### config.mk
export PLATFORM = asap7
export DESIGN_NAME = bip_control_unit
export DESIGN_NICKNAME = d
export VERILOG_FILES = /design/src/rtl/bip_pkg.sv /design/src/rtl/bip_decoder.sv /design/src/rtl/bip_control_unit.sv
export SDC_FILE = /design/constraint.sdc
export NUM_CORES = 1
export LEC_CHECK = 0
export ABC_AREA = 1
export BUFFER_PORTS_ARGS = -buffer_cell BUFx2_ASAP7_75t_R
export CAP_MARGIN = 15
export CORE_MARGIN = 1.5
export CORE_UTILIZATION = 55
export CORNER = BC
export CTS_BUF_LIST = BUFx8_ASAP7_75t_R
export DETAILED_ROUTE_END_ITERATION = 16
export GPL_TIMING_DRIVEN = 1
export PLACE_DENSITY = 0.84
export SLEW_MARGIN = 20
export SYNTH_ARGS = -nofsm -noshare
export SYNTH_HDL_FRONTEND = slang
export SYNTH_SLANG_ARGS = --single-unit
### constraint.sdc
# times in ps, capacitances in fF
create_clock -name i_clk -period 375 [get_ports i_clk]
set_input_delay 37.5 -clock i_clk [delete_from_list [all_inputs] [get_ports i_clk]]
set_output_delay 37.5 -clock i_clk [all_outputs]
set_load 0.5 [all_outputs]
### src/rtl/bip_pkg.sv
`default_nettype none
// ============================================================================
// Module   : bip_pkg
// Brief    : Shared opcode, sel_a and FSM encodings for the BIP processor.
// Revision : 1.0 - initial release
// ============================================================================
package bip_pkg;

  localparam int NB_OPC = 5;

  // Opcode field values (instruction bits [15:11])
  localparam logic [NB_OPC-1:0] OPC_HLT  = 5'b00000;
  localparam logic [NB_OPC-1:0] OPC_STO  = 5'b00001;
  localparam logic [NB_OPC-1:0] OPC_LD   = 5'b00010;
  localparam logic [NB_OPC-1:0] OPC_LDI  = 5'b00011;
  localparam logic [NB_OPC-1:0] OPC_ADD  = 5'b00100;
  localparam logic [NB_OPC-1:0] OPC_ADDI = 5'b00101;
  localparam logic [NB_OPC-1:0] OPC_SUB  = 5'b00110;
  localparam logic [NB_OPC-1:0] OPC_SUBI = 5'b00111;

  // Accumulator source select, shared with the datapath
  localparam logic [1:0] SELA_MEM = 2'b00;
  localparam logic [1:0] SELA_IMM = 2'b01;
  localparam logic [1:0] SELA_ALU = 2'b10;

  // Sequencer states
  typedef enum logic [1:0] {
    ST_IDLE = 2'b00,
    ST_RUN  = 2'b01,
    ST_HALT = 2'b10
  } state_t;

  // Decoded control bundle
  typedef struct packed {
    logic [1:0] sel_a;
    logic       sel_b;
    logic       op_code;
    logic       wr_acc;
    logic       rd_ram;
    logic       wr_ram;
  } ctrl_t;

  localparam ctrl_t CTRL_NONE = '0;

endpackage
`default_nettype wire

### src/rtl/bip_decoder.sv
`default_nettype none
// ============================================================================
// Module   : bip_decoder
// Brief    : Combinational opcode-to-control mapping for the BIP processor.
// Revision : 1.0 - initial release
// ============================================================================
module bip_decoder
  import bip_pkg::*;
(
  input  logic [NB_OPC-1:0] i_opcode,
  output ctrl_t             o_ctrl,
  output logic              o_is_hlt
);

  // Map each opcode to its datapath / data-memory controls; unknown opcodes are NOPs
  always_comb begin
    o_ctrl   = CTRL_NONE;
    o_is_hlt = 1'b0;
    case (i_opcode)
      OPC_HLT: o_is_hlt = 1'b1;
      OPC_STO: o_ctrl.wr_ram = 1'b1;
      OPC_LD: begin
        o_ctrl.rd_ram = 1'b1;
        o_ctrl.wr_acc = 1'b1;
        o_ctrl.sel_a  = SELA_MEM;
      end
      OPC_LDI: begin
        o_ctrl.wr_acc = 1'b1;
        o_ctrl.sel_a  = SELA_IMM;
      end
      OPC_ADD: begin
        o_ctrl.rd_ram  = 1'b1;
        o_ctrl.wr_acc  = 1'b1;
        o_ctrl.sel_a   = SELA_ALU;
        o_ctrl.op_code = 1'b1;
      end
      OPC_ADDI: begin
        o_ctrl.wr_acc  = 1'b1;
        o_ctrl.sel_a   = SELA_ALU;
        o_ctrl.sel_b   = 1'b1;
        o_ctrl.op_code = 1'b1;
      end
      OPC_SUB: begin
        o_ctrl.rd_ram = 1'b1;
        o_ctrl.wr_acc = 1'b1;
        o_ctrl.sel_a  = SELA_ALU;
      end
      OPC_SUBI: begin
        o_ctrl.wr_acc = 1'b1;
        o_ctrl.sel_a  = SELA_ALU;
        o_ctrl.sel_b  = 1'b1;
      end
      default: ;
    endcase
  end

endmodule
`default_nettype wire

### src/rtl/bip_control_unit.sv
`default_nettype none
// ============================================================================
// Module   : bip_control_unit
// Brief    : BIP fetch/decode/sequencing stage: PC, start/halt FSM, decode
//            gating and RUN-cycle counter.
// Revision : 1.0 - initial release
// ============================================================================
module bip_control_unit
  import bip_pkg::*;
#(
  parameter int NB_BITS   = 16,
  parameter int NB_OPCODE = 5,
  parameter int NB_ADDR   = NB_BITS - NB_OPCODE,
  parameter int NB_CNT    = 32,
  parameter int NB_SELA   = 2
) (
  input  logic               i_clk,
  input  logic               i_rst,
  input  logic               i_start,
  input  logic [NB_BITS-1:0] i_instr,
  output logic [NB_ADDR-1:0] o_pc,
  output logic [NB_ADDR-1:0] o_data_ins,
  output logic [NB_SELA-1:0] o_sel_a,
  output logic               o_sel_b,
  output logic               o_op_code,
  output logic               o_wr_acc,
  output logic [NB_ADDR-1:0] o_addr,
  output logic               o_rd_ram,
  output logic               o_wr_ram,
  output logic               o_halt,
  output logic               o_busy,
  output logic [NB_CNT-1:0]  o_cycles
);

  localparam logic [NB_CNT-1:0] c_CNT_MAX = '1;

  state_t             r_state;
  state_t             w_next_state;
  logic [NB_ADDR-1:0] r_pc;
  logic [NB_CNT-1:0]  r_cycles;
  ctrl_t              w_dec;
  logic               w_is_hlt;
  logic               w_run;

  bip_decoder u_decoder (
    .i_opcode (i_instr[NB_BITS-1 -: NB_OPCODE]),
    .o_ctrl   (w_dec),
    .o_is_hlt (w_is_hlt)
  );

  assign w_run = (r_state == ST_RUN);

  // State register; reset drops out of RUN at once so every enable falls immediately
  always_ff @(posedge i_clk or negedge i_rst) begin
    if (!i_rst) r_state <= ST_IDLE;
    else        r_state <= w_next_state;
  end

  // Next state: start leaves IDLE, HLT leaves RUN, HALT only exits through reset
  always_comb begin
    w_next_state = r_state;
    case (r_state)
      ST_IDLE: if (i_start)  w_next_state = ST_RUN;
      ST_RUN:  if (w_is_hlt) w_next_state = ST_HALT;
      default: w_next_state = r_state;
    endcase
  end

  // PC advances (with natural wrap) on every RUN cycle except HLT; counter saturates
  always_ff @(posedge i_clk or negedge i_rst) begin
    if (!i_rst) begin
      r_pc     <= '0;
      r_cycles <= '0;
    end else if (w_run) begin
      if (!w_is_hlt)              r_pc     <= r_pc + 1'b1;
      if (r_cycles != c_CNT_MAX)  r_cycles <= r_cycles + 1'b1;
    end
  end

  // Controls are only live in RUN; operand field passes through unconditionally
  assign o_sel_a    = w_run ? NB_SELA'(w_dec.sel_a) : '0;
  assign o_sel_b    = w_run & w_dec.sel_b;
  assign o_op_code  = w_run & w_dec.op_code;
  assign o_wr_acc   = w_run & w_dec.wr_acc;
  assign o_rd_ram   = w_run & w_dec.rd_ram;
  assign o_wr_ram   = w_run & w_dec.wr_ram;
  assign o_data_ins = i_instr[NB_ADDR-1:0];
  assign o_addr     = i_instr[NB_ADDR-1:0];
  assign o_pc       = r_pc;
  assign o_cycles   = r_cycles;
  assign o_busy     = w_run;
  assign o_halt     = (r_state == ST_HALT);

endmodule
`default_nettype wire

### asap7_excerpts/config.mk
# Some lines of asap7/config.mk
# The design's config.mk overrides what is set with ?=.
export DONT_USE_CELLS          = *x1p*_ASAP7* *xp*_ASAP7*
export DONT_USE_CELLS          += SDF* ICG*
export IO_PLACER_H             ?= M4
export IO_PLACER_V             ?= M5
export PLACE_DENSITY ?= 0.60
export MIN_ROUTING_LAYER       ?= M2
export MIN_CLK_ROUTING_LAYER   ?= M4
export MAX_ROUTING_LAYER       ?= M7
### asap7_excerpts/tech.lef
# Some lines of asap7/lef/asap7_tech_1x_201209.lef
LAYER M1
  TYPE ROUTING ;
  DIRECTION VERTICAL ;
  PITCH 0.036 ;
  WIDTH 0.018 ;
END M1
LAYER M2
  TYPE ROUTING ;
  DIRECTION HORIZONTAL ;
  WIDTH 0.018 ;
  PITCH 0.045 0.036 ;
END M2
LAYER M3
  TYPE ROUTING ;
  DIRECTION VERTICAL ;
  PITCH 0.036 ;
  WIDTH 0.018 ;
END M3
LAYER M4
  TYPE ROUTING ;
  DIRECTION HORIZONTAL ;
  PITCH 0.048 ;
  WIDTH 0.024 ;
END M4
LAYER M5
  TYPE ROUTING ;
  DIRECTION VERTICAL ;
  PITCH 0.048 ;
  WIDTH 0.024 ;
END M5
LAYER M6
  TYPE ROUTING ;
  DIRECTION HORIZONTAL ;
  PITCH 0.064 ;
  WIDTH 0.032 ;
END M6
LAYER M7
  TYPE ROUTING ;
  DIRECTION VERTICAL ;
  PITCH 0.064 ;
  WIDTH 0.032 ;
  TYPE ROUTING ;
  DIRECTION VERTICAL ;
END M7
# Some lines of asap7/lef/asap7sc7p5t_28_R_1x_220121a.lef
SITE asap7sc7p5t
  CLASS CORE ;
  SIZE 0.054 BY 0.270 ;
END asap7sc7p5t
### asap7_excerpts/setRC.tcl
# Some lines of asap7/setRC.tcl
# Resistance in kohm and capacitance in fF, per um of wire. Final timing uses extracted values instead.
set_layer_rc -layer M2 -resistance 4.62311E-02 -capacitance 1.84542E-01
set_layer_rc -layer M3 -resistance 3.63251E-02 -capacitance 1.53955E-01
set_layer_rc -layer M4 -resistance 2.03083E-02 -capacitance 1.89434E-01
set_layer_rc -layer M5 -resistance 1.93005E-02 -capacitance 1.71593E-01
set_layer_rc -layer M6 -resistance 1.18619E-02 -capacitance 1.76146E-01
set_layer_rc -layer M7 -resistance 1.25311E-02 -capacitance 1.47030E-01
set_wire_rc -signal -resistance 3.23151E-02 -capacitance 1.73323E-01
set_wire_rc -clock -resistance 5.13971E-02 -capacitance 1.44549E-01
### asap7_excerpts/cells.lib
/* An excerpt, not the whole library; the values are those that the flow read. It holds, for a
   selection of cell families, the type with the most total area after synthesis (run 1). It also
   covers part of the worst setup path after synthesis (run 1). Delay tables are given for some arcs
   of that path, cut to the rows and columns near its slews and loads. All files have the units and
   conditions of the first. Everything else is left out. */
/* asap7/lib/NLDM/asap7sc7p5t_AO_RVT_FF_nldm_211120.lib.gz */
library (asap7sc7p5t_AO_RVT_FF_nldm_211120) {
  delay_model : table_lookup;
  capacitive_load_unit (1,ff);
  leakage_power_unit : "1pW";
  time_unit : "1ps";
  voltage_unit : "1V";
  input_threshold_pct_fall : 50;
  input_threshold_pct_rise : 50;
  nom_temperature : 0;
  nom_voltage : 0.77;
  output_threshold_pct_fall : 50;
  output_threshold_pct_rise : 50;
  slew_lower_threshold_pct_fall : 10;
  slew_lower_threshold_pct_rise : 10;
  slew_upper_threshold_pct_fall : 90;
  slew_upper_threshold_pct_rise : 90;
  operating_conditions (PVT_0P77V_0C) {
    process : 1;
    temperature : 0;
    voltage : 0.77;
  }
  lu_table_template (delay_template_7x7_x1) {
    variable_1 : input_net_transition;
    variable_2 : total_output_net_capacitance;
  }
  cell (AOI21x1_ASAP7_75t_R) {
    area : 0.11664;
    pin (Y) {
      direction : output;
      function : "(!A1 * !B) + (!A2 * !B)";
      max_capacitance : 23.04;
      timing () {
        related_pin : "A1";
        timing_sense : negative_unate;
        timing_type : combinational;
        cell_fall (delay_template_7x7_x1) {
          index_1 ("10, 20, 40");
          index_2 ("0.36, 0.72, 1.44, 2.88");
          values ( \
            "6.77372, 7.69023, 9.24866, 12.1756", \
            "8.44254, 9.59539, 11.6772, 15.1407", \
            "10.4824, 11.9973, 14.7353, 19.315" \
          );
        }
      }
    }
    pin (A1) {
      direction : input;
      capacitance : 1.23979;
      rise_capacitance : 1.22328;
      fall_capacitance : 1.23979;
    }
    pin (A2) {
      direction : input;
      capacitance : 1.08977;
      rise_capacitance : 1.08884;
      fall_capacitance : 1.08977;
    }
    pin (B) {
      direction : input;
      capacitance : 1.24162;
      rise_capacitance : 1.24162;
      fall_capacitance : 1.23913;
    }
  }
}
/* asap7/lib/NLDM/asap7sc7p5t_INVBUF_RVT_FF_nldm_220122.lib.gz */
library (asap7sc7p5t_INVBUF_RVT_FF_nldm_211120) {
  lu_table_template (delay_template_7x7_x1) {
    variable_1 : input_net_transition;
    variable_2 : total_output_net_capacitance;
  }
  cell (BUFx6f_ASAP7_75t_R) {
    area : 0.1458;
    pin (Y) {
      direction : output;
      function : "A";
      max_capacitance : 184.32;
      timing () {
        related_pin : "A";
        timing_sense : positive_unate;
        timing_type : combinational;
        cell_rise (delay_template_7x7_x1) {
          index_1 ("5, 10, 20");
          index_2 ("5.76, 11.52");
          values ( \
            "12.8783, 15.8158", \
            "14.4453, 17.3573", \
            "17.0001, 19.9247" \
          );
        }
      }
    }
    pin (A) {
      direction : input;
      capacitance : 1.33316;
      rise_capacitance : 1.33316;
      fall_capacitance : 1.32962;
    }
  }
  cell (INVx1_ASAP7_75t_R) {
    area : 0.04374;
    leakage_power () {
      value : 32.6162;
    }
    pin (Y) {
      direction : output;
      function : "!A";
      max_capacitance : 46.08;
    }
    pin (A) {
      direction : input;
      capacitance : 0.683716;
      rise_capacitance : 0.683678;
      fall_capacitance : 0.683716;
    }
  }
  cell (INVx3_ASAP7_75t_R) {
    area : 0.0729;
    pin (Y) {
      direction : output;
      function : "!A";
      max_capacitance : 92.16;
      timing () {
        related_pin : "A";
        timing_sense : negative_unate;
        timing_type : combinational;
        cell_rise (delay_template_7x7_x1) {
          index_1 ("20, 40, 80");
          index_2 ("2.88, 5.76, 11.52, 23.04");
          values ( \
            "9.47072, 13.0249, 18.538, 28.7518", \
            "12.661, 17.4437, 24.6843, 35.7871", \
            "17.0005, 23.4641, 32.9358, 47.7739" \
          );
        }
      }
    }
    pin (A) {
      direction : input;
      capacitance : 1.95945;
      rise_capacitance : 1.95867;
      fall_capacitance : 1.95945;
    }
  }
}
/* asap7/lib/NLDM/asap7sc7p5t_SIMPLE_RVT_FF_nldm_211120.lib.gz */
library (asap7sc7p5t_SIMPLE_RVT_FF_nldm_250407) {
  lu_table_template (delay_template_7x7) {
    variable_1 : input_net_transition;
    variable_2 : total_output_net_capacitance;
  }
  cell (NAND2x1_ASAP7_75t_R) {
    area : 0.08748;
    cell_leakage_power : 73.0228;
    leakage_power () {
      value : 73.0228;
    }
    pin (Y) {
      direction : output;
      function : "(!A) + (!B)";
      max_capacitance : 46.08;
    }
    pin (A) {
      direction : input;
      capacitance : 1.07898;
      rise_capacitance : 1.07898;
      fall_capacitance : 1.04531;
    }
    pin (B) {
      direction : input;
      capacitance : 1.08055;
      rise_capacitance : 1.07894;
      fall_capacitance : 1.08055;
    }
  }
  cell (NAND2x2_ASAP7_75t_R) {
    area : 0.1458;
    pin (Y) {
      direction : output;
      function : "(!A) + (!B)";
      max_capacitance : 92.16;
      timing () {
        related_pin : "A";
        timing_sense : negative_unate;
        timing_type : combinational;
        cell_rise (delay_template_7x7) {
          index_1 ("20, 40");
          index_2 ("1.44, 2.88, 5.76, 11.52");
          values ( \
            "12.2252, 14.6549, 18.7669, 26.515", \
            "16.3774, 19.5022, 24.8643, 33.517" \
          );
        }
      }
    }
    pin (A) {
      direction : input;
      capacitance : 2.09909;
      rise_capacitance : 2.09909;
      fall_capacitance : 2.03619;
    }
    pin (B) {
      direction : input;
      capacitance : 2.22176;
      rise_capacitance : 2.21795;
      fall_capacitance : 2.22176;
    }
  }
  cell (NOR2x1_ASAP7_75t_R) {
    area : 0.08748;
    cell_leakage_power : 45.8729;
    leakage_power () {
      value : 45.8729;
    }
    pin (Y) {
      direction : output;
      function : "(!A * !B)";
      max_capacitance : 46.08;
    }
    pin (A) {
      direction : input;
      capacitance : 1.08944;
      rise_capacitance : 1.05275;
      fall_capacitance : 1.08944;
    }
    pin (B) {
      direction : input;
      capacitance : 1.10419;
      rise_capacitance : 1.10419;
      fall_capacitance : 1.10223;
    }
  }
  cell (NOR2x2_ASAP7_75t_R) {
    area : 0.1458;
    pin (Y) {
      direction : output;
      function : "(!A * !B)";
      max_capacitance : 92.16;
      timing () {
        related_pin : "B";
        timing_sense : negative_unate;
        timing_type : combinational;
        cell_fall (delay_template_7x7) {
          index_1 ("10, 20, 40");
          index_2 ("2.88, 5.76, 11.52");
          values ( \
            "9.18673, 12.7118, 19.545", \
            "11.553, 15.7468, 22.679", \
            "14.6501, 20.1329, 28.7236" \
          );
        }
      }
    }
    pin (A) {
      direction : input;
      capacitance : 2.10831;
      rise_capacitance : 2.03878;
      fall_capacitance : 2.10831;
    }
    pin (B) {
      direction : input;
      capacitance : 2.22658;
      rise_capacitance : 2.22658;
      fall_capacitance : 2.22236;
    }
  }
  cell (XOR2x2_ASAP7_75t_R) {
    area : 0.16038;
    cell_leakage_power : 157.72;
    leakage_power () {
      value : 157.72;
    }
    pin (Y) {
      direction : output;
      function : "(A * !B) + (!A * B)";
      max_capacitance : 92.16;
    }
    pin (A) {
      direction : input;
      capacitance : 0.995826;
      rise_capacitance : 0.918719;
      fall_capacitance : 0.995826;
    }
    pin (B) {
      direction : input;
      capacitance : 1.08174;
      rise_capacitance : 1.08174;
      fall_capacitance : 1.0752;
    }
  }
}
/* asap7/lib/NLDM/asap7sc7p5t_SEQ_RVT_FF_nldm_220123.lib */
library (asap7sc7p5t_SEQ_RVT_FF_nldm_220123) {
  lu_table_template (delay_template_7x7) {
    variable_1 : input_net_transition;
    variable_2 : total_output_net_capacitance;
  }
  cell (DFFASRHQNx1_ASAP7_75t_R) {
    area : 0.37908;
    leakage_power () {
      value : 190.671;
    }
    pin (QN) {
      direction : output;
      function : "IQN";
      max_capacitance : 46.08;
      timing () {
        related_pin : "CLK";
        timing_sense : non_unate;
        timing_type : rising_edge;
        cell_rise (delay_template_7x7) {
          index_1 ("5, 10");
          index_2 ("1.44, 2.88, 5.76");
          values ( \
            "40.4758, 46.3054, 55.9834", \
            "42.001, 47.8334, 57.5094" \
          );
        }
      }
    }
    pin (CLK) {
      direction : input;
      capacitance : 0.503152;
      rise_capacitance : 0.503152;
      fall_capacitance : 0.502958;
    }
    pin (D) {
      direction : input;
      capacitance : 0.623429;
      rise_capacitance : 0.623429;
      fall_capacitance : 0.620511;
    }
    pin (RESETN) {
      direction : input;
      capacitance : 0.802909;
      rise_capacitance : 0.802909;
      fall_capacitance : 0.800303;
    }
    pin (SETN) {
      direction : input;
      capacitance : 1.16446;
      rise_capacitance : 1.16211;
      fall_capacitance : 1.16446;
    }
    ff (IQN,IQNN) {
      clear : "!SETN";
      clocked_on : "CLK";
      next_state : "!D";
      preset : "!RESETN";
    }
  }
}
# [Use of the excerpt's cells after synthesis (run 1)]
[synth_cell_usage] cell="DFFASRHQNx1" n=45 total_area_um2=17.059
[synth_cell_usage] cell="NOR2x1" n=79 total_area_um2=6.911
[synth_cell_usage] cell="NAND2x1" n=77 total_area_um2=6.736
[synth_cell_usage] cell="XOR2x2" n=24 total_area_um2=3.849
[synth_cell_usage] cell="INVx1" n=60 total_area_um2=2.624
[synth_cell_usage] cell="AOI21x1" n=15 total_area_um2=1.750
[synth_cell_usage] cell="NOR2x2" n=3 total_area_um2=0.437
[synth_cell_usage] cell="NAND2x2" n=2 total_area_um2=0.292
[synth_cell_usage] cell="BUFx6f" n=1 total_area_um2=0.146
[synth_cell_usage] cell="INVx3" n=1 total_area_um2=0.073
[synth_cell_usage] cell="other types (16)" n=96 total_area_um2=9.798
[synth_cell_usage] cell="total" n=403 total_area_um2=49.674

# [Cell delays on the worst setup path before layout (run 1)]
# Ideal clock, no wire load.
[synth_launch] path_type="register -> register" launch_clock_arrival_ps=0.0
[synth_arcs] cell="DFFASRHQNx1" pins="CLK -> QN" edges="rise -> rise" input_transition_ps=0.0 fanout=4 load_cap_fF=4.86 cell_delay_ps=51.4
[synth_arcs] cell="NOR2x2" pins="A -> Y" edges="rise -> fall" input_transition_ps=38.7 fanout=4 load_cap_fF=5.53 cell_delay_ps=21.1
[synth_arcs] cell="NAND2x2" pins="A -> Y" edges="fall -> rise" input_transition_ps=24.7 fanout=3 load_cap_fF=4.06 cell_delay_ps=17.6
[synth_arcs] cell="NOR2x2" pins="A -> Y" edges="rise -> fall" input_transition_ps=20.8 fanout=6 load_cap_fF=7.59 cell_delay_ps=19.3
[synth_arcs] cell="NAND2x2" pins="A -> Y" edges="fall -> rise" input_transition_ps=25.2 fanout=2 load_cap_fF=3.30 cell_delay_ps=16.6
[synth_arcs] cell="NOR2x2" pins="B -> Y" edges="rise -> fall" input_transition_ps=18.9 fanout=6 load_cap_fF=7.74 cell_delay_ps=17.8
[synth_arcs] cell="INVx3" pins="A -> Y" edges="fall -> rise" input_transition_ps=26.8 fanout=6 load_cap_fF=6.23 cell_delay_ps=15.0
[synth_arcs] cell="BUFx6f" pins="A -> Y" edges="rise -> rise" input_transition_ps=18.7 fanout=10 load_cap_fF=10.66 cell_delay_ps=19.2
[synth_arcs] cell="AOI21x1" pins="A1 -> Y" edges="rise -> fall" input_transition_ps=14.3 fanout=1 load_cap_fF=1.09 cell_delay_ps=9.4
[synth_arcs] cell="NOR2x1" pins="A -> Y" edges="fall -> rise" input_transition_ps=11.5 fanout=1 load_cap_fF=0.62 cell_delay_ps=8.1
[synth_path_end] arrival_time_ps=195.4 required_ps=360.2 setup_slack_ps=164.8

==> parameters.txt, run 1 <==
Parameter                              Value

Clock tree
  Hold_buf cts    0
  Buffer type at the clock tree root    BUFx8
  Clock Path Buffers    2
  Clock network latency to the later pin of the worst-skew pair    39 ps
  Clock tree from TritonCTS    built
  Clk pin slew, worst setup/hold paths    14 ps
  Number of H-tree branching levels    2
  Total setup buffers inserted after CTS    0
  Number of gates resized after CTS    0
  Inserted Clock Buffers    5
  Number of sinks on the clock net    45

Global routing
  Vias in the first global route    3272
  GRT Overall Usage    7.76%
  Total global routing overflow    0
  Maximum number of pins on one net before global-route repair    46
  Global-route wire length before repair    1550 um

Synth
  Seq cells post-synth    45
  Mean cell area of the mapped netlist    0.123 sq um
  Sequential element share of the synthesized area    34.3%
  Synth Warn #    1
  Number of unique standard cell types used by synthesis    26
  Post-synthesis cell count    403
  Synthesized area    49.7 sq um

Final layout
  Area taken by flip-flops and latches    17.1 sq um
  Number of antenna diodes    0
  Fraction of final layout cells with drive strength greater than 1    24.5%
  Post-route core utilization    65.8%
  Most frequent cells in the layout    79 x NOR2x1, 77 x NAND2x1, 60 x INVx1, 59 x BUFx2
  Combined area of the multi-input logic cells    27.7 sq um
  Number of nets in the finished design    507
  Final design area excluding fillers    57.1 sq um
  Commonest non-fill, non-tap cell in the layout    NOR2x1
  Post-synthesis to final-layout area growth    15.0%
  Fillers    459

Run status
  Result of the run    completed

Routing
  Routed length on M2    348 um
  Residual DRC    0
  Wirelength, routed    979 um
  Iter 0 DRT Violations    50
  M3 Routed Length    508 um
  Number of routed nets with antenna violations    0
  Total M4 wirelength after detailed routing    79 um
  Number of detailed-routing iterations run before antenna repair    2
  WL/cell    1.76 um
  Via count of the routed design    3394
  Number of vias per cell after detailed routing    6.09

Die
  Placeable Area    86.8 sq um
  DIE AREA    156 sq um
  I/O Pins    93
  Die Y-Extent    12.5 um
  Initial core utilization    57.3%
  Die width    12.5 um
  Count of standard-cell rows    34

Power and ir drop
  Leakage power    29.2 nW
  Largest voltage drop on the vdd net    1.93 mV
  Ratio of total power to cell area    4350 nW/um^2

Setup path
  Type of element capturing the critical path    output port
  Data required time at the worst endpoint    338 ps
  Worst Path Max Fanout    12
  Startpoint Class    flip-flop
  Critical Setup Path Class    flip-flop to output port
  Data arrival time of the critical path    220 ps

Timing
  TNS Setup    0 ps
  Slew Limit Fails    0
  Final cycle utilization of the critical path    68.6%
  Final Critical Period    257 ps
  Pin slew with the least headroom to its limit    150 ps
  Setup ws final    118 ps
  RSZ-0062 raised after global routing    false
  Final hold vios    0
  Number of setup violations in the final report    0
  Setup skew after layout    3.40 ps
  Highest attainable clock frequency    3890 MHz
  Headroom to the max-slew limit    53.1%

Place
  Setup Slack @ Placement    133 ps
  Global placer's final weighted congestion    0.554
  Placed wire-length estimate    804 um
  IO buf count    59
  Total placed instance area    56.0 sq um

Min path
  Kind of path behind the tightest hold check    input port to flip-flop

Job
  Number of violations of the max-capacitance limit    0
[registers in the layout (all words and copies together), names as in the netlist]
signal	cells
o_cycles	32
o_pc	11
r_state	2
[synth_stat cells]
cell type    number  area (sq um)
AND2x2           17          1.49
AND3x1            6         0.525
AND4x1            3         0.306
AO21x1            3         0.262
AO31x2            1         0.233
AOI21x1          15          1.75
BUFx2            24          1.75
BUFx3             2         0.175
BUFx6f            1         0.146
DFFASRHQNx1      45          17.1
INVx1            60          2.62
INVx2             1        0.0583
INVx3             1        0.0729
NAND2x1          77          6.74
NAND2x2           2         0.292
NAND3x1           6         0.962
NOR2x1           79          6.91
NOR2x2            3         0.437
NOR3x1            8          1.28
OA211x2           1         0.117
OA21x2            1         0.102
OAI21x1          18          2.10
OR3x1             1        0.0875
OR4x1             3         0.306
TIEHIx1           1        0.0437
XOR2x2           24          3.85
[where the power goes]
| group | switching [mW] | leakage, nW | internal, mW |
|---|---|---|---|
| sequential | 0 | 4.65 | 0.105 |
| clock | 0.0674 | 0.940 | 0.0653 |
| combinational | 0.00978 | 23.6 | 0.00161 |
[layer usage]
metal / vias to the layer above / track usage, % / part of all wire [%]
M7: - / 0 / 0
M2: 1822 / 16.2 / 36
M3: 176 / 16.9 / 52
M6: 0 / 0.205 / 0.10
M1: 1317 / - / -
M5: 15 / 2.06 / 4.1
M4: 64 / 2.16 / 8.1
[final timing paths]
path	start	to	slack, ps	cells after the start
worst max-delay path	r_state[1]	o_rd_ram	118	5
worst min-delay path	i_instr[12]	r_state[1]	20	3
worst max register to register	o_cycles[0]	o_cycles[11]	130	8
worst min register to register	o_pc[6]	o_pc[6]	43	1
max in group asynchronous	i_rst	o_cycles[7]	319	1
min in group asynchronous	i_rst	o_cycles[31]	27	1
[area by class of cell]
cell class	count	area share (%)
sequential	45	29.9
multi-input combinational	268	48.6
tie	45	3.45
timing repair buffer	61	7.84
inverter	62	4.83
clock buffer	5	1.53
tap	68	3.47
clock inverter	3	0.434
[worst max-delay path: stages (launching register included)]
cell and delay [ps]:
DFFASRHQNx1 54, NAND2x1 19, INVx1 36, OA211x2 45, AND2x2 16, BUFx2 13
[kinds of logic (layout without fill, tap and decap cells)]
| family | Yosys count | in the layout | share of synthesized area [%] |
|---|---|---|---|
| AND/OR/NAND/NOR | 205 | 205 | 38.9 |
| buffers and inverters | 89 | 131 | 9.72 |
| flip-flops | 45 | 45 | 34.3 |
| AO/OA/AOI/OAI | 39 | 39 | 9.19 |
| XOR/XNOR | 24 | 24 | 7.75 |
| other | 1 | 45 | 0.0881 |
[metrics by stage]
step / instances / hold slack (ps) / power [mW]
global route: 557 / 20.3 / 0.255
floorplan: 447 / 20.6 / 0.118
global placement: 549 / 42.8 / 0.119
detailed placement: 549 / 43.5 / 0.119
CTS: 557 / 19.9 / 0.250
finish: 557 / 20.5 / 0.249
No activity file was read; power rests on OpenSTA's default activity.
==> inputs of run 2 (changes only) <==
==> constraint.sdc (replaced) <==
# times in ps, capacitances in fF
create_clock -name i_clk -period 260 [get_ports i_clk]
set_input_delay 26 -clock i_clk [delete_from_list [all_inputs] [get_ports i_clk]]
set_output_delay 26 -clock i_clk [all_outputs]
set_load 0.5 [all_outputs]
==> parameters.txt, run 2 (synthesis results as in run 1) <==
Parameter                              Value

Run status
  Result of the run    completed

Global routing
  GRT Overall Usage    7.71% (-0.043 points)
  Global routing M4 resource utilization    2.63% (+0.47 points)
  Total global routing overflow    0 (unchanged)
  Global-route wire length before repair    1550 um (-0.26%)
  Vias in the first global route    3299 (+0.83%)
  Maximum number of pins on one net before global-route repair    46 (unchanged)
  GRT M3 Usage    17.1% (+0.22 points)
  Peak-usage layer in the global routing report    M3
  M2 global-route usage    15.5% (-0.65 points)

Final layout
  Final design area excluding fillers    57.4 sq um (+0.49%)
  Number of antenna diodes    0 (unchanged)
  Post-synthesis to final-layout area growth    15.5%
  Commonest non-fill, non-tap cell in the layout    NOR2x1
  Number of flip-flops under the largest register name    32 (unchanged)
  Most frequent cells in the layout    79 x NOR2x1, 77 x NAND2x1, 60 x INVx1, 59 x BUFx2
  Fraction of final layout cells with drive strength greater than 1    24.8% (+0.31 points)
  Final cell count without fillers    559 (+0.36%)
  Fillers    457 (-0.44%)
  Number of nets in the finished design    509 (+0.39%)

Routing
  WL/cell    1.70 um (-3.2%)
  Iter 0 DRT Violations    56 (+12%)
  Number of vias per cell after detailed routing    6.10 (+0.17%)
  Residual DRC    0 (unchanged)
  Wirelength, routed    951 um (-2.9%)
  Via count of the routed design    3412 (+0.53%)
  Number of detailed-routing iterations run before antenna repair    4 (+2)
  Number of routed nets with antenna violations    0 (unchanged)

Timing
  TNS Setup    0 ps (unchanged)
  Highest attainable clock frequency    4280 MHz
  Headroom to the max-slew limit    52.3% (-0.88 points)
  Final hold vios    0 (unchanged)
  Setup skew after layout    2.86 ps (-0.539 ps)
  Final cycle utilization of the critical path    89.9%
  Number of setup violations in the final report    0 (unchanged)
  Final Critical Period    234 ps
  Slew Limit Fails    0 (unchanged)
  Pin slew with the least headroom to its limit    153 ps (+2.80 ps)
  Final hold slack    9.14 ps (-11.3 ps)
  RSZ-0062 raised after global routing    false

Setup path
  Data arrival time of the critical path    260 ps (+40 ps)
  Data required time at the worst endpoint    286 ps (-52 ps)
  R2R cell count    8 (unchanged)
  RR Endpoint    o_cycles[8]
  Slack of the worst reg-to-reg path    26 ps (-104 ps)
  Worst Path Max Fanout    15 (+3)
  Startpoint Class    flip-flop
  Critical Setup Path Class    flip-flop to flip-flop
  Type of element capturing the critical path    flip-flop
  Reg2reg start    o_cycles[0]

Power and ir drop
  Reported net switching power    0.116 mW (+50%)
  Proportion of total power due to net switching    31.8% (+0.71 points)
  Largest voltage drop on the vdd net    3.28 mV (+70%)
  Clock Power Share    54.2% (+0.8 points)
  Internal power contribution    0.249 mW (+45%)
  Sequential share of power    41.3% (-0.7 points)
  Ratio of total power to cell area    6370 nW/um^2 (+46%)
  Overall Power    0.365 mW (+47%)
  Leakage power    29.6 nW (+1.6%)
  Proportion of power drawn by combinational gates    4.5% (about the same)

Die
  Placeable Area    86.8 sq um (unchanged)
  Die Y-Extent    12.5 um (unchanged)
  Count of standard-cell rows    34 (unchanged)
  DIE AREA    156 sq um (unchanged)
  Initial core utilization    57.3% (unchanged)
  I/O Pins    93 (unchanged)
  Die width    12.5 um (unchanged)

Clock tree
  Hold_buf cts    0 (unchanged)
  Clk pin slew, worst setup/hold paths    15 ps (about the same)
  Clock Path Buffers    2 (unchanged)
  Clock network latency to the later pin of the worst-skew pair    39 ps (about the same)
  Clock tree from TritonCTS    built
  Buffer type at the clock tree root    BUFx8
  Number of gates resized after CTS    0 (unchanged)
  Number of sinks on the clock net    45 (unchanged)
  Number of H-tree branching levels    2 (unchanged)
  Total setup buffers inserted after CTS    0 (unchanged)
  Inserted Clock Buffers    5 (unchanged)

Place
  Placed wire-length estimate    780 um (-2.9%)
  IO buf count    59 (unchanged)
  Global placer's final weighted congestion    0.563 (+1.6%)
  Placed Instances    551 (+0.36%)
  Total placed instance area    56.2 sq um (+0.42%)

Min path
  Hold path startpoint    i_instr[12]
  Kind of path behind the tightest hold check    input port to flip-flop
  Hold path cells    3 (unchanged)
  Hold Path End    r_state[1]

Job
  Number of violations of the max-capacitance limit    0 (unchanged)
run 2: cell types whose count changed in the layout (fill, tap and decap cells not counted), sizes merged:
cell  change
BUF       +2
run 2: per-layer routing:
metal	share of wire, %	vias up	wire length [um]
M3	52	190	495
M5	3.9	15	37
M4	10	61	97
M2	34	1825	319
M1	-	1321	-
M6	0.11	0	1
M7	0	-	0
run 2: how the worst max path moves through the flow:
stage	startpoint	to
2_1_floorplan	o_cycles[0]	o_cycles[21]
3_3_place_gp	o_cycles[0]	o_cycles[1]
3_5_place_dp	o_cycles[0]	o_cycles[1]
4_1_cts	o_cycles[0]	o_cycles[8]
5_1_grt	o_cycles[0]	o_cycles[8]
6_report	o_cycles[0]	o_cycles[8]
run 2: critical path, stage by stage (launching register included):
cell and delay (ps):
DFFASRHQNx1 57, NOR2x2 22, NAND2x2 18, NOR2x2 20
NAND2x2 18, NOR2x2 19, INVx3 27, NAND2x1 11
XOR2x2 25
run 2: final cells by class:
class / count / area [sq um] / area share [%]
multi-input combinational: 268 / 27.7 / 48.3
sequential: 45 / 17.1 / 29.7
timing repair buffer: 63 / 4.71 / 8.21
clock buffer: 5 / 0.875 / 1.52
tap: 68 / 1.98 / 3.46
inverter: 62 / 2.76 / 4.80
clock inverter: 3 / 0.292 / 0.508
tie: 45 / 1.97 / 3.43
run 2: per-stage QoR:
step / utilization [%] / setup WS [ps]
2_1_floorplan: - / 49.8
3_3_place_gp: 64.8 / 35.0
3_5_place_dp: 64.8 / 29.3
4_1_cts: 66.2 / 27.8
5_1_grt: 66.2 / 18.1
6_report: 66.2 / 26.2
run 2: power by group through the flow:
| stage | clock (mW) | combinational [mW] | sequential, mW |
|---|---|---|---|
| detailed placement | 0 | 0.0163 | 0.155 |
| global placement | 0 | 0.0161 | 0.155 |
| CTS | 0.199 | 0.0162 | 0.151 |
| floorplan | 0 | 0.0146 | 0.155 |
| global route | 0.206 | 0.0179 | 0.151 |
| finish | 0.198 | 0.0165 | 0.151 |
==> inputs of run 3 (changes only) <==
==> constraint.sdc (replaced) <==
# times in ps, capacitances in fF
create_clock -name i_clk -period 260 [get_ports i_clk]
set_input_delay 13 -clock i_clk [delete_from_list [all_inputs] [get_ports i_clk]]
set_output_delay 13 -clock i_clk [all_outputs]
set_load 0.5 [all_outputs]
==> parameters.txt, run 3 (synthesis results as in run 1) <==
Parameter                              Value

Global routing
  Global-route wire length before repair    1560 um (+0.97%)
  GRT Overall Usage    7.77% (+0.062 points)
  Total global routing overflow    0 (unchanged)
  Maximum number of pins on one net before global-route repair    46 (unchanged)
  Vias in the first global route    3286 (-0.39%)

Final layout
  Final design area excluding fillers    57.5 sq um (+0.23%)
  Final cell count without fillers    562 (+0.54%)
  Number of antenna diodes    0 (unchanged)
  Post-route core utilization    66.3% (+0.15 points)
  Post-synthesis to final-layout area growth    15.8%
  Commonest non-fill, non-tap cell in the layout    NOR2x1
  Number of flip-flops under the largest register name    32 (unchanged)
  Number of nets in the finished design    512 (+0.59%)
  Area taken by flip-flops and latches    17.1 sq um (unchanged)
  Fraction of final layout cells with drive strength greater than 1    25.3% (+0.46 points)
  Fillers    493 (+7.9%)
  Combined area of the multi-input logic cells    27.7 sq um (unchanged)
  Most frequent cells in the layout    79 x NOR2x1, 77 x NAND2x1, 62 x BUFx2, 60 x INVx1

Setup path
  Delay of the slowest critical-path stage    57 ps (about the same)
  Slowest CP cell    DFFASRHQNx1
  Combined buffer and inverter count along the critical path    1 (unchanged)
  Worst Path Max Fanout    15 (unchanged)
  Critical Setup Path Class    flip-flop to flip-flop
  Startpoint Class    flip-flop
  Type of element capturing the critical path    flip-flop
  Most used cell, CP    NOR2x2
  Data arrival time of the critical path    258 ps (-2 ps)
  Data required time at the worst endpoint    284 ps (-2 ps)
  CP Cell Sequence    NOR2x2 > NAND2x2 > NOR2x2 > NAND2x2 > NOR2x2 > INVx3 > NAND2x1 > XOR2x2
  Family with the most delay on the worst path    simple AND/OR/NAND/NOR gates

Place
  IO buf count    59 (unchanged)
  Setup Slack @ Placement    30.3 ps (+0.956 ps)
  Placed wire-length estimate    787 um (+0.83%)
  Total placed instance area    56.2 sq um (unchanged)
  Global placer's final weighted congestion    0.568 (+0.94%)
  Placed Instances    551 (unchanged)

Job
  Number of violations of the max-capacitance limit    0 (unchanged)

Clock tree
  Clock tree from TritonCTS    built
  Clock Path Buffers    2 (unchanged)
  Clock network latency to the later pin of the worst-skew pair    38 ps (about the same)
  Number of H-tree branching levels    2 (unchanged)
  Hold_buf cts    3 (+3)
  Inserted Clock Buffers    5 (unchanged)
  Number of gates resized after CTS    0 (unchanged)
  Total setup buffers inserted after CTS    0 (unchanged)
  Buffer type at the clock tree root    BUFx8
  Number of sinks on the clock net    45 (unchanged)
  Clk pin slew, worst setup/hold paths    14 ps (about the same)

Routing
  Routed length on M2    330 um (+3.4%)
  Residual DRC    0 (unchanged)
  Iter 0 DRT Violations    29 (-48%)
  Number of routed nets with antenna violations    0 (unchanged)
  Number of vias per cell after detailed routing    6.01 (-1.6%)
  WL/cell    1.70 um (about the same)
  Via count of the routed design    3377 (-1.0%)
  M3 Routed Length    493 um (-0.40%)
  Number of detailed-routing iterations run before antenna repair    3 (-1)
  Wirelength, routed    957 um (+0.63%)
  Total M4 wirelength after detailed routing    96 um (-1.0%)

Timing
  Setup ws final    25.7 ps (-0.412 ps)
  TNS Setup    0 ps (unchanged)
  Headroom to the max-slew limit    53.0% (+0.70 points)
  Pin slew with the least headroom to its limit    151 ps (-2.25 ps)
  Setup skew after layout    2.38 ps (-0.478 ps)
  Final cycle utilization of the critical path    90.1% (+0.16 points)
  RSZ-0062 raised after global routing    false
  Final Critical Period    234 ps (+0.412 ps)
  Number of setup violations in the final report    0 (unchanged)
  Highest attainable clock frequency    4270 MHz (-0.18%)
  Final hold vios    0 (unchanged)
  Slew Limit Fails    0 (unchanged)

Die
  Count of standard-cell rows    34 (unchanged)
  Initial core utilization    57.3% (unchanged)
  I/O Pins    93 (unchanged)
  Die width    12.5 um (unchanged)
  DIE AREA    156 sq um (unchanged)
  Die Y-Extent    12.5 um (unchanged)
  Placeable Area    86.8 sq um (unchanged)

Min path
  Kind of path behind the tightest hold check    input port to asynchronous set/reset pin

Power and ir drop
  Sequential share of power    42.6% (+1.3 points)
  Largest voltage drop on the vdd net    2.71 mV (-18%)
  Proportion of total power due to net switching    30.6% (-1.2 points)
  Leakage power    29.7 nW (+0.32%)
  Reported net switching power    0.108 mW (-6.6%)
  Proportion of power drawn by combinational gates    4.8% (+0.3 points)
  Clock Power Share    52.6% (-1.6 points)
  Ratio of total power to cell area    6160 nW/um^2 (-3.2%)
  Internal power contribution    0.246 mW (-1.3%)

Run status
  Result of the run    completed
==> run 3: layout make-up <==
| cell class | count | area share [%] |
|---|---|---|
| clock buffers | 5 | 1.52 |
| repair buffers | 66 | 8.57 |
| flip-flops and latches | 45 | 29.7 |
| inverters | 62 | 4.79 |
| multi-input cells | 268 | 48.2 |
| well taps | 68 | 3.45 |
| clock inverters | 3 | 0.355 |
| tie cells | 45 | 3.42 |
==> run 3: final timing paths <==
path | start | endpoint | slack [ps] | cells after the start
min in group i_clk | i_instr[11] | r_state[1] | 9 | 4
max | o_cycles[0] | o_cycles[9] | 26 | 8
max reg2reg | o_cycles[0] | o_cycles[9] | 26 | 8
min | i_rst | o_cycles[27] | 6 | 1
min reg2reg | o_pc[3] | o_pc[3] | 44 | 1
max in group asynchronous | i_rst | o_cycles[3] | 229 | 1
==> run 3: power groups by stage <==
| stage | Sequential, mW | Clock, mW | Combinational (mW) |
|---|---|---|---|
| 5_1_grt | 0.151 | 0.193 | 0.0186 |
| 6_report | 0.151 | 0.186 | 0.0172 |
| 4_1_cts | 0.151 | 0.188 | 0.0170 |
| 3_3_place_gp | 0.155 | 0 | 0.0161 |
| 3_5_place_dp | 0.155 | 0 | 0.0163 |
| 2_1_floorplan | 0.155 | 0 | 0.0146 |
==> run 3: metrics by stage <==
| stage | hold slack, ps | power [mW] |
|---|---|---|
| global route | 6.78 | 0.363 |
| floorplan | -3.90 | 0.170 |
| finish | 5.62 | 0.354 |
| global placement | 26.0 | 0.171 |
| CTS | 6.62 | 0.356 |
| detailed placement | 26.0 | 0.171 |
==> run 3: metal layers <==
metal	vias to the layer above	part of all wire, %	GRT usage (%)
M4	61	10	2.45
M7	-	0	0
M3	189	52	16.7
M2	1785	34	16.5
M6	0	0.10	0.205
M1	1327	-	-
M5	15	3.7	1.85
